===== src/rtl/alu_io_pkg.sv =====
// Shared types and constants for the ALU board-I/O front end.
package alu_io_pkg;

    localparam int OP_W = 3;
    localparam int DEFAULT_DEBOUNCE_CYCLES = 250000;

    typedef enum logic [1:0] {
        S_A    = 2'd0,
        S_B    = 2'd1,
        S_OP   = 2'd2,
        S_DONE = 2'd3
    } loader_state_t;

endpackage


===== src/rtl/btn_debounce.sv =====
// Push-button conditioner: 2-flop synchronizer, stability-counting debouncer,
// and a registered one-cycle pulse on each debounced press.
module btn_debounce
    import alu_io_pkg::*;
#(
    parameter int DEBOUNCE_CYCLES = DEFAULT_DEBOUNCE_CYCLES
) (
    input  logic clk,
    input  logic reset,
    input  logic btn_raw,
    output logic level,
    output logic rise_pulse
);

    localparam int CNT_W = $clog2(DEBOUNCE_CYCLES + 1);
    localparam logic [CNT_W-1:0] CNT_LAST = CNT_W'(DEBOUNCE_CYCLES - 1);

    logic             sync1_q;
    logic             sync2_q;
    logic [CNT_W-1:0] cnt_q;
    logic [CNT_W-1:0] cnt_d;
    logic             level_q;
    logic             level_d;
    logic             rise_q;
    logic             rise_d;

    // The level flips on the DEBOUNCE_CYCLES-th consecutive differing cycle;
    // any agreeing cycle throws the partial count away.
    always_comb begin
        cnt_d   = '0;
        level_d = level_q;
        rise_d  = 1'b0;
        if (sync2_q != level_q) begin
            if (cnt_q == CNT_LAST) begin
                level_d = sync2_q;
                rise_d  = sync2_q;
            end else begin
                cnt_d = cnt_q + CNT_W'(1);
            end
        end
    end

    always_ff @(posedge clk) begin
        if (reset) begin
            sync1_q <= 1'b0;
            sync2_q <= 1'b0;
            cnt_q   <= '0;
            level_q <= 1'b0;
            rise_q  <= 1'b0;
        end else begin
            sync1_q <= btn_raw;
            sync2_q <= sync1_q;
            cnt_q   <= cnt_d;
            level_q <= level_d;
            rise_q  <= rise_d;
        end
    end

    assign level      = level_q;
    assign rise_pulse = rise_q;

endmodule


===== src/rtl/alu_operand_loader.sv =====
// Captures operand A, operand B and the opcode from board switches on
// successive debounced button presses and presents them as registered outputs.
module alu_operand_loader
    import alu_io_pkg::*;
#(
    parameter int N               = 4,
    parameter int DEBOUNCE_CYCLES = DEFAULT_DEBOUNCE_CYCLES
) (
    input  logic            clk,
    input  logic            reset,
    input  logic [N-1:0]    sw,
    input  logic [OP_W-1:0] op_sw,
    input  logic            btn_load,
    input  logic            btn_clear,
    output logic [N-1:0]    a_q,
    output logic [N-1:0]    b_q,
    output logic [OP_W-1:0] op_q,
    output logic            valid,
    output logic [1:0]      stage
);

    logic load_pulse;
    logic clear_pulse;
    logic load_level;
    logic clear_level;
    logic unused_levels;

    btn_debounce #(.DEBOUNCE_CYCLES(DEBOUNCE_CYCLES)) u_load_db (
        .clk        (clk),
        .reset      (reset),
        .btn_raw    (btn_load),
        .level      (load_level),
        .rise_pulse (load_pulse)
    );

    btn_debounce #(.DEBOUNCE_CYCLES(DEBOUNCE_CYCLES)) u_clear_db (
        .clk        (clk),
        .reset      (reset),
        .btn_raw    (btn_clear),
        .level      (clear_level),
        .rise_pulse (clear_pulse)
    );

    // Debounced levels are only needed by the status logic of other boards.
    assign unused_levels = load_level ^ clear_level;

    logic [N-1:0]    sw_s1_q;
    logic [N-1:0]    sw_s2_q;
    logic [OP_W-1:0] op_s1_q;
    logic [OP_W-1:0] op_s2_q;

    loader_state_t   state_q;
    loader_state_t   state_d;
    logic [N-1:0]    a_d;
    logic [N-1:0]    b_d;
    logic [OP_W-1:0] op_d;
    logic            valid_q;
    logic            valid_d;

    // Clear has priority over a coincident load so nothing is captured.
    always_comb begin
        state_d = state_q;
        a_d     = a_q;
        b_d     = b_q;
        op_d    = op_q;
        valid_d = 1'b0;
        if (clear_pulse) begin
            state_d = S_A;
        end else if (load_pulse) begin
            case (state_q)
                S_A, S_DONE: begin
                    a_d     = sw_s2_q;
                    state_d = S_B;
                end
                S_B: begin
                    b_d     = sw_s2_q;
                    state_d = S_OP;
                end
                S_OP: begin
                    op_d    = op_s2_q;
                    valid_d = 1'b1;
                    state_d = S_DONE;
                end
                default: state_d = S_A;
            endcase
        end
    end

    always_ff @(posedge clk) begin
        if (reset) begin
            sw_s1_q <= '0;
            sw_s2_q <= '0;
            op_s1_q <= '0;
            op_s2_q <= '0;
            state_q <= S_A;
            a_q     <= '0;
            b_q     <= '0;
            op_q    <= '0;
            valid_q <= 1'b0;
        end else begin
            sw_s1_q <= sw;
            sw_s2_q <= sw_s1_q;
            op_s1_q <= op_sw;
            op_s2_q <= op_s1_q;
            state_q <= state_d;
            a_q     <= a_d;
            b_q     <= b_d;
            op_q    <= op_d;
            valid_q <= valid_d;
        end
    end

    assign valid = valid_q;
    assign stage = state_q;

endmodule

===== config.mk =====
export PLATFORM = asap7
export DESIGN_NAME = alu_operand_loader
export DESIGN_NICKNAME = d
export VERILOG_FILES = /design/src/rtl/alu_io_pkg.sv /design/src/rtl/btn_debounce.sv /design/src/rtl/alu_operand_loader.sv
export SDC_FILE = /design/constraint.sdc
export NUM_CORES = 1
export LEC_CHECK = 0
export ABC_AREA = 1
export BUFFER_PORTS_ARGS = -buffer_cell BUFx2_ASAP7_75t_R
export CAP_MARGIN = 20
export CORE_MARGIN = 1.5
export CORE_UTILIZATION = 30
export CORNER = WC
export DETAILED_ROUTE_END_ITERATION = 10
export HOLD_SLACK_MARGIN = 12.0
export PLACE_DENSITY_LB_ADDON = 0.1
export SETUP_SLACK_MARGIN = 30.0
export SYNTH_ARGS = -nofsm -noshare
export SYNTH_HDL_FRONTEND = slang
export SYNTH_HIERARCHICAL = 1
export SYNTH_MINIMUM_KEEP_SIZE = 0
export SYNTH_SLANG_ARGS = --single-unit
export TNS_END_PERCENT = 20

===== constraint.sdc =====
# times in ps, capacitances in fF
create_clock -name clk -period 1006 [get_ports clk]
set_input_delay 100.6 -clock clk [delete_from_list [all_inputs] [get_ports clk]]
set_output_delay 100.6 -clock clk [all_outputs]
set_load 2 [all_outputs]

==> results of run 1 <==
==> cell families (layout without fill, tap and decap cells) <==
family	count (synthesis)	count (layout)	synth area share, %
compound gates	47	47	9.49
xor+xnor	24	24	6.88
buf+inv	81	109	8.86
flops	72	72	37.5
simple gates	198	198	37.2
==> power by group through the flow <==
| stage | clock network (mW) | logic, mW | registers [mW] |
|---|---|---|---|
| global placement | 0 | 0.00411 | 0.0703 |
| floorplan | 0 | 0.00350 | 0.0702 |
| global route | 0.0639 | 0.00426 | 0.0674 |
| CTS | 0.0616 | 0.00411 | 0.0674 |
| detailed placement | 0 | 0.00410 | 0.0702 |
| finish | 0.0601 | 0.00401 | 0.0674 |
==> cells in the final DEF (no fill, tap or decap), types with 2 or more instances in the layout <==
cell type,synthesis,layout
BUFx4,0,9
CKINVDCx5p33,0,2
AND4x1,2,2
DFFHQNx1,72,72
BUFx2,0,24
OR4x1,2,2
AND2x2,26,26
NOR3x1,2,2
AO21x1,6,6
XNOR2x2,9,9
NAND2x2,5,5
AND3x1,6,6
AOI21x1,24,24
OR2x2,2,2
BUFx24,0,2
INVx1,64,64
NAND3x1,26,26
NOR2x2,12,12
OAI21x1,17,17
NAND2x1,35,35
INVx4,5,5
NOR2x1,78,78
XOR2x2,15,15
NAND3x2,2,2
==> worst paths after layout <==
kind | startpoint | endpoint | cells after the start
setup / recovery | u_clear_db/cnt_q[0] | u_clear_db/cnt_q[15] | 6
hold / removal | op_sw[1] | op_s1_q[1] | 2
setup reg to reg | u_clear_db/cnt_q[0] | u_clear_db/cnt_q[15] | 6
hold reg to reg | op_s1_q[0] | op_s2_q[0] | 1
==> cell type report <==
| type | count | share of cell area (%) |
|---|---|---|
| flip-flops and latches | 72 | 33.9 |
| multi-input cells | 269 | 48.4 |
| well taps | 100 | 4.71 |
| repair buffers | 24 | 2.83 |
| clock inverters | 5 | 1.96 |
| inverters | 69 | 5.23 |
| clock buffers | 11 | 2.90 |
==> flip-flops by register name, summed over array words and instances, names as in the netlist, 2 cells and up <==
register	flops
u_clear_db/cnt_q	18
b_q	4
op_q	3
op_s2_q	3
u_load_db/cnt_q	18
stage	2
a_q	4
sw_s2_q	4
sw_s1_q	4
op_s1_q	3
==> worst max-delay path: stages, from the launching register on <==
cell and delay [ps]:
DFFHQNx1 108, NOR2x2 34, NAND2x2 37, NOR2x2 38, NAND3x2 50, NAND2x2 64
AOI21x1 35
==> per-layer routing <==
| metal | global-route usage, % | vias to the layer above |
|---|---|---|
| M1 | - | 1323 |
| M2 | 9.36 | 1538 |
| M3 | 6.82 | 57 |
| M4 | 1.24 | 29 |
| M5 | 1.77 | 0 |
| M6 | 0 | 0 |
| M7 | 0 | - |
==> metrics by stage <==
stage	cell area (um^2)	hold WS, ps	cells	total power, mW	setup slack, ps
3_3_place_gp	58.9	72.6	534	0.0744	536
2_1_floorplan	55.9	70.2	422	0.0737	643
6_report	61.9	30.5	550	0.132	612
3_5_place_dp	58.9	72.1	534	0.0743	531
4_1_cts	61.9	25.0	550	0.133	605
5_1_grt	61.9	18.9	550	0.136	588
==> metrics.md, run 1 <==
| Metric | Value |
|---|---|
| Seq/Total Area, Yosys | `around 38%` |
| Outcome | `complete, no violations` |
| Max Freq | `2.54 GHz` |
| Total Routing Usage GR | `3.91%` |
| CTS Root Cell | `BUFx4` |
| Leakage power total | `702 nW` |
| Clock transition at path regs | `42 ps` |
| Top cells by area, synth | `DFFHQNx1 (38%), NOR2x1 (12%), NAND3x1 (7.5%)` |
| # diodes | `0` |
| RSZ-0062 raised after global routing | `no` |
| Relative slew slack | `33.8%` |
| Die area | `277 um^2` |
| M3 wire length | `~360 um` |
| CTS tree | `done` |
| Asr flop ratio synth | `0%` |
| TNS Setup | `0 ps` |
| Crit share post-route | `between 30% and 40%` |
| Die X | `16.7 um` |
| Antenna Nets Post-Route | `0` |
| Hpwl dp | `629 um` |
| Syn Inst Count | `422` |
| CP Max Fanout | `15` |
| Top Metal Used | `M5` |
| Max Root-Sink Buffers | `2` |
| CP endpoint kind | `flop` |
| Fin crit period | `roughly 400 ps` |
| Setup Fix Bufs, Post-CTS | `0` |
| Util after Layout | `between 30% and 40%` |
| Clk_skew | `around 7 ps` |
| Syn_area_per_cell | `0.133 um^2` |
| Residual DRC count | `0` |
| Fillers | `880` |
| Final-stage net count | `456` |
| Slew Limit Fails | `0` |
| Post-cts resize count | `0` |
| R2R Setup Slk | `between 600 and 700 ps` |
| Critical Path AT | `464 ps` |
| Clock latency on the worst-skew pair | `around 95 ps` |
| Most used DFF post-synth | `DFFHQNx1` |
| Rows | `50` |
| Final Setup Violations | `0` |
| DR iter-0 viols | `35` |
| Clock power frac | `45.7%` |
| Final GP Congestion | `0.516` |
| Startpoint types | `flop` |
| Area grow syn2layout | `10.6%` |
| Initial Util | `between 30 and 40%` |
| Most common cell in the netlist | `NOR2x1` |
| TritonCTS Buffers | `9` |
| Seq pwr share | `51.2%` |
| Multi-input gate area | `30.0 um^2` |
| Min-delay worst type | `primary input to flop` |
| Distinct cells, synth | `24` |
| Psw | `~0.031 mW` |
| Cell Area, Synth | `roughly 56 um^2` |
| Max cap viols | `0` |
| DR WL/cell | `1.48 um` |
| WP data required | `around 1100 ps` |
| CTS Sinks | `72` |
| Routed Wire Length | `815 um` |
| Final hold vios | `0` |
| Congestion Overflow GR | `0` |
| Vias in the first global route | `2906` |
| Yosys top cell area share | `37.5%` |
| Syn Nets | `433` |
| H-tree Lvls | `3` |
| Combinational Power Share | `under 10%` |
| Post-CTS Hold Buffers | `0` |
| Crit path kind | `flop to flop` |
| Seq cells post-synth | `72` |
| Register area | `21.0 um^2` |
| Internal power | `0.0996 mW` |
| Largest net degree at the start of global routing | `26` |
| Chip height | `about 17 um` |
| Io pins | `25` |
| Pwr dens | `between 2000 and 2500 nW/um^2` |
| Core region area | `184 um^2` |
| IR drop worst, VDD | `713 uV` |
| Total number of vias | `2947` |
| Port Buffers | `24` |
| Worst-Margin Slew | `212 ps` |
| Area leader, netlist | `DFFHQNx1` |
| Drt first pass iters | `2` |
| Vias per inst | `5.36` |
| Length of routed M4 wiring | `~28 um` |
| First-pass GRT wire length | `1390 um` |
| Post-synth top cells | `NOR2x1 (78), DFFHQNx1 (72), INVx1 (64)` |
| Share of layout cells above drive strength 1 | `25.8%` |
| Switch share | `about a quarter` |
| Synth Warn # | `34` |
| M2 Wirelength | `395 um` |
No activity file was read; power rests on OpenSTA's default activity.
==> run 2, diff against run 1 <==
- clock period: 1006 -> 360 ps (I/O delays scaled with it)
==> metrics.md, run 2 (synthesis gave the netlist of run 1 again) <==
| Metric | Value |
|---|---|
| Outcome | `complete, no violations` |
| Crit path kind | `flop to flop` |
| WP data required | `446 ps` |
| CTS tree | `done` |
| CP endpoint kind | `flop` |
| TritonCTS Buffers | `9` |
| RSZ-0062 raised after global routing | `yes` |
| Crit share post-route | `93.6%` |
| Total number of vias | `3373` |
| Overall power | `roughly 0.32 mW` |
| Residual DRC count | `0` |
| Max Root-Sink Buffers | `2` |
| Startpoint types | `flop` |
| Min-delay worst type | `primary input to flop` |
| Routed Wire Length | `917 um` |
| Max cap viols | `0` |
| Most frequent cells in the layout | `BUFx2 (105), NOR2x1 (76), DFFHQNx1 (72)` |
| Fin crit period | `337 ps` |
| Die X | `16.7 um` |
| Congestion Overflow GR | `0` |
| Chip height | `16.7 um` |
| DR iter-0 viols | `29` |
| Core region area | `184 um^2` |
| Critical Path AT | `423 ps` |
| Final Setup Violations | `0` |
| Pwr dens | `4730 nW/um^2` |
| Io pins | `25` |
| # diodes | `0` |
| CTS Sinks | `72` |
| IR drop worst, VDD | `about 1500 uV` |
| Final GP Congestion | `0.533` |
| Share of layout cells above drive strength 1 | `39.6%` |
| Final hold vios | `0` |
| Worst-Margin Slew | `around 120 ps` |
| CP Max Fanout | `7` |
| Die area | `277 um^2` |
| TNS Setup | `0 ps` |
| H-tree Lvls | `3` |
| Vias in the first global route | `3237` |
| Hold_ws | `roughly 22 ps` |
| Clock latency on the worst-skew pair | `~94 ps` |
| Area grow syn2layout | `22.5%` |
| Largest net degree at the start of global routing | `15` |
| Total Routing Usage GR | `4.22%` |
| Clk_skew | `7.24 ps` |
| DR WL/cell | `between 1 and 1.5 um` |
| Hpwl dp | `662 um` |
| Vias per inst | `5.23` |
| Leakage power total | `~850 nW` |
| Drt first pass iters | `2` |
| Final-stage net count | `551` |
| Slew Limit Fails | `0` |
| Initial Util | `30.4%` |
| Top Registers | `u_clear_db/cnt_q x18, u_load_db/cnt_q x18` |
| Rows | `50` |
| Port Buffers | `24` |
| Relative slew slack | `roughly 64%` |
| Commonest non-fill, non-tap cell in the layout | `BUFx2` |
| Max Freq | `2.97 GHz` |
| Antenna Nets Post-Route | `0` |
| CTS Root Cell | `BUFx4` |
| First-pass GRT wire length | `1500 um` |
| Clock transition at path regs | `41 ps` |
run 2: changes by cell type in the layout (fill, tap and decap cells not counted), sizes merged:
cell,delta
NAND2,+2
CKINVDC,-2
BUF,+91
INV,+4
run 2: path summary, 6_finish.rpt:
path / depth (start not counted) / from / end / slack (ps)
setup reg to reg: 7 / u_clear_db/cnt_q[4] / u_clear_db/cnt_q[10] / 23
hold reg to reg: 1 / u_clear_db/sync1_q / u_clear_db/sync2_q / 69
setup / recovery: 7 / u_clear_db/cnt_q[4] / u_clear_db/cnt_q[10] / 23
hold / removal: 4 / sw[2] / sw_s1_q[2] / 22
run 2: where the power goes:
| part | switching (mW) | total (mW) | leakage (nW) | internal, mW |
|---|---|---|---|---|
| clock network | 0.0762 | 0.121 | 25.9 | 0.0446 |
| logic | 0.00720 | 0.0151 | 639 | 0.00724 |
| registers | 0.000987 | 0.188 | 185 | 0.187 |
| total | 0.0844 | 0.324 | 850 | 0.239 |
run 2: area by class of cell:
class                      count  area, um^2
clock inverter                 7       0.875
clock buffer                   9       0.919
sequential                    72        21.0
timing repair buffer         117        8.94
multi-input combinational    271        30.6
fill                         921         115
tap                          100        2.92
inverter                      69        3.25
run 2: worst max-delay path, cell delays in order (launching register included):
cell	delay, ps
DFFHQNx1	99
NOR2x1	35
NAND2x1	31
NOR2x2	40
AND2x4	44
BUFx2	35
NAND3x1	24
AOI21x1	20
run 2: stage by stage:
stage / setup WS [ps] / area (um^2) / cells / utilization [%]
after CTS: 17.8 / 67.3 / 632 / 36.6
after detailed placement: 4.08 / 61.4 / 568 / 33.4
after global routing: 8.14 / 68.5 / 645 / 37.3
after global placement: 5.52 / 61.4 / 568 / 33.4
after floorplan: 4.09 / 55.9 / 422 / -
final: 23.0 / 68.5 / 645 / 37.3
run 2: timing repair:
action,4_1_cts,5_1_grt
setup buffers,25,8
hold endpoints to repair,11,5
cloned,2,0
gates resized for setup,10,4
endpoints found under the setup margin,38,44
hold buffers,21,5
pin swaps,12,13
run 2: routing by layer:
layer / share of wire (%) / track usage [%] / wire length (um) / vias up
M1: - / - / - / 1514
M2: 47 / 9.93 / 435 / 1765
M3: 45 / 7.74 / 417 / 66
M4: 3.4 / 1.19 / 31 / 28
M5: 3.5 / 1.82 / 32 / 0
M6: 0 / 0 / 0 / 0
M7: 0 / 0 / 0 / -
==> run 3, diff against run 2 <==
- clock period: 360 -> 290 ps (I/O delays scaled with it)
==> metrics.md, run 3 (synthesis gave the netlist of run 1 again) <==
| Metric | Value |
|---|---|
| Crit path kind | `flop to flop` |
| Final hold vios | `0` |
| Total Routing Usage GR | `4.41%` |
| Hold path depth | `5` |
| Area grow syn2layout | `31.4%` |
| Worst hold endpoint | `u_load_db/level` |
| Final-stage net count | `about 600` |
| Max Root-Sink Buffers | `2` |
| Commonest non-fill, non-tap cell in the layout | `BUFx2` |
| Max Freq | `3.00 GHz` |
| Worst hold path startpoint | `reset` |
| Hpwl dp | `725 um` |
| Initial Util | `30.4%` |
| CTS Root Cell | `BUFx4` |
| RSZ-0062 raised after global routing | `yes` |
| Worst-Margin Slew | `147 ps` |
| Slew Limit Fails | `0` |
| DR WL/cell | `1.37 um` |
| Worst Reg-to-Reg Cells | `6` |
| Congestion Overflow GR | `0` |
| Most frequent cells in the layout | `BUFx2 (125), NOR2x1 (77), DFFHQNx1 (70)` |
| Placed Area | `approximately 66 um^2` |
| Chip height | `approximately 17 um` |
| Post-route cell area | `around 73 um^2` |
| CP Max Fanout | `7` |
| H-tree Lvls | `3` |
| Total number of vias | `3555` |
| Share of layout cells above drive strength 1 | `45.7%` |
| Port Buffers | `24` |
| Leakage power total | `1010 nW` |
| Min-delay worst type | `primary input to flop` |
| Routed Wire Length | `approximately 940 um` |
| Clock latency on the worst-skew pair | `~94 ps` |
| Residual DRC count | `0` |
| CTS tree | `done` |
| Clock transition at path regs | `41 ps` |
| Dpl ws | `-47.6 ps` |
| Post-route setup slack | `-42.9 ps` |
| Util after Layout | `40.0%` |
| Vias per inst | `5.17` |
| Critical Path AT | `406 ps` |
| Outcome | `finished, violations left` |
| # diodes | `0` |
| Startpoint types | `flop` |
| CTS Sinks | `72` |
| Final Setup Violations | `between 40 and 50` |
| RR Endpoint | `u_clear_db/cnt_q[9]` |
| Final GP Congestion | `0.515` |
| Core region area | `about 180 um^2` |
| Clk_skew | `6.18 ps` |
| TritonCTS Buffers | `9` |
| Relative slew slack | `54.0%` |
| WP data required | `363 ps` |
| Antenna Nets Post-Route | `0` |
| Pwr dens | `~6300 nW/um^2` |
| Max cap viols | `0` |
| R2R Setup Slk | `-43 ps` |
| Fillers | `a little over 900` |
| Vias in the first global route | `3573` |
| Io pins | `25` |
| Reg-to-reg startpoint | `u_clear_db/cnt_q[1]` |
| Crit share post-route | `115%` |
| DR iter-0 viols | `62` |
| Die area | `approximately 280 um^2` |
| Hold_ws | `24.7 ps` |
| Drt first pass iters | `3` |
| Rows | `50` |
| Violated checks | `negative setup slack` |
| Top Registers | `u_clear_db/cnt_q x18, u_load_db/cnt_q x18` |
| First-pass GRT wire length | `1590 um` |
| Largest net degree at the start of global routing | `17` |
| CP endpoint kind | `flop` |
| Die X | `~17 um` |
| Fin crit period | `around 330 ps` |
| IR drop worst, VDD | `2400 uV` |
## run 3: per-stage QoR
step / TNS [ps] / power, mW / instances
finish: -1397 / 0.462 / 687
global route: -1942 / 0.476 / 687
CTS: -1580 / 0.467 / 683
detailed placement: -1596 / 0.257 / 629
global placement: -1415 / 0.257 / 629
floorplan: -1740 / 0.254 / 422
## run 3: worst max path at each step
stage                        startpoint              endpoint  slack (ps)
global placement     u_load_db/cnt_q[0]   u_load_db/cnt_q[10]         -45
detailed placement  u_clear_db/cnt_q[5]  u_clear_db/cnt_q[15]         -48
finish              u_clear_db/cnt_q[1]   u_clear_db/cnt_q[9]         -43
global route        u_clear_db/cnt_q[1]   u_clear_db/cnt_q[9]         -58
floorplan           u_clear_db/cnt_q[0]  u_clear_db/cnt_q[12]         -66
CTS                 u_clear_db/cnt_q[1]  u_clear_db/cnt_q[11]         -48
## run 3: final cells by class
type,count,area [um^2],share of cell area (%)
multi-input cells,270,30.6,41.6
clock inverters,5,1.02,1.39
repair buffers,160,12.8,17.4
inverters,69,3.35,4.56
well taps,100,2.92,3.97
clock buffers,11,1.79,2.44
flip-flops and latches,72,21.0,28.6
## run 3: where the power goes
group          leakage (nW)  internal [mW]  switching (mW)
combinational           776        0.00990         0.00915
clock                  45.3          0.109          0.0995
sequential              186          0.232         0.00121
## run 3: repair_timing
item	CTS	global route
pin swaps	31	21
endpoints found under the hold margin	13	0
resized for setup	40	8
setup buffers	7	4
endpoints found under the setup margin	65	65
gates cloned	2	0
hold buffers	29	0
## run 3: layer usage
layer  vias up  track usage, %  wire, um
M3          74            8.45       440
M1        1598               -         -
M5           0            1.96        35
M7           -               0         0
M2        1851            10.0       436
M4          32            1.07        31
M6           0               0         0
## run 3: critical path, cell delays in order (launching register included)
cell and delay (ps):
DFFHQNx1 98, NOR2x2 30, NAND2x2 35, NOR2x2 45, AND2x4 45, XOR2x2 42
NOR2x1 14
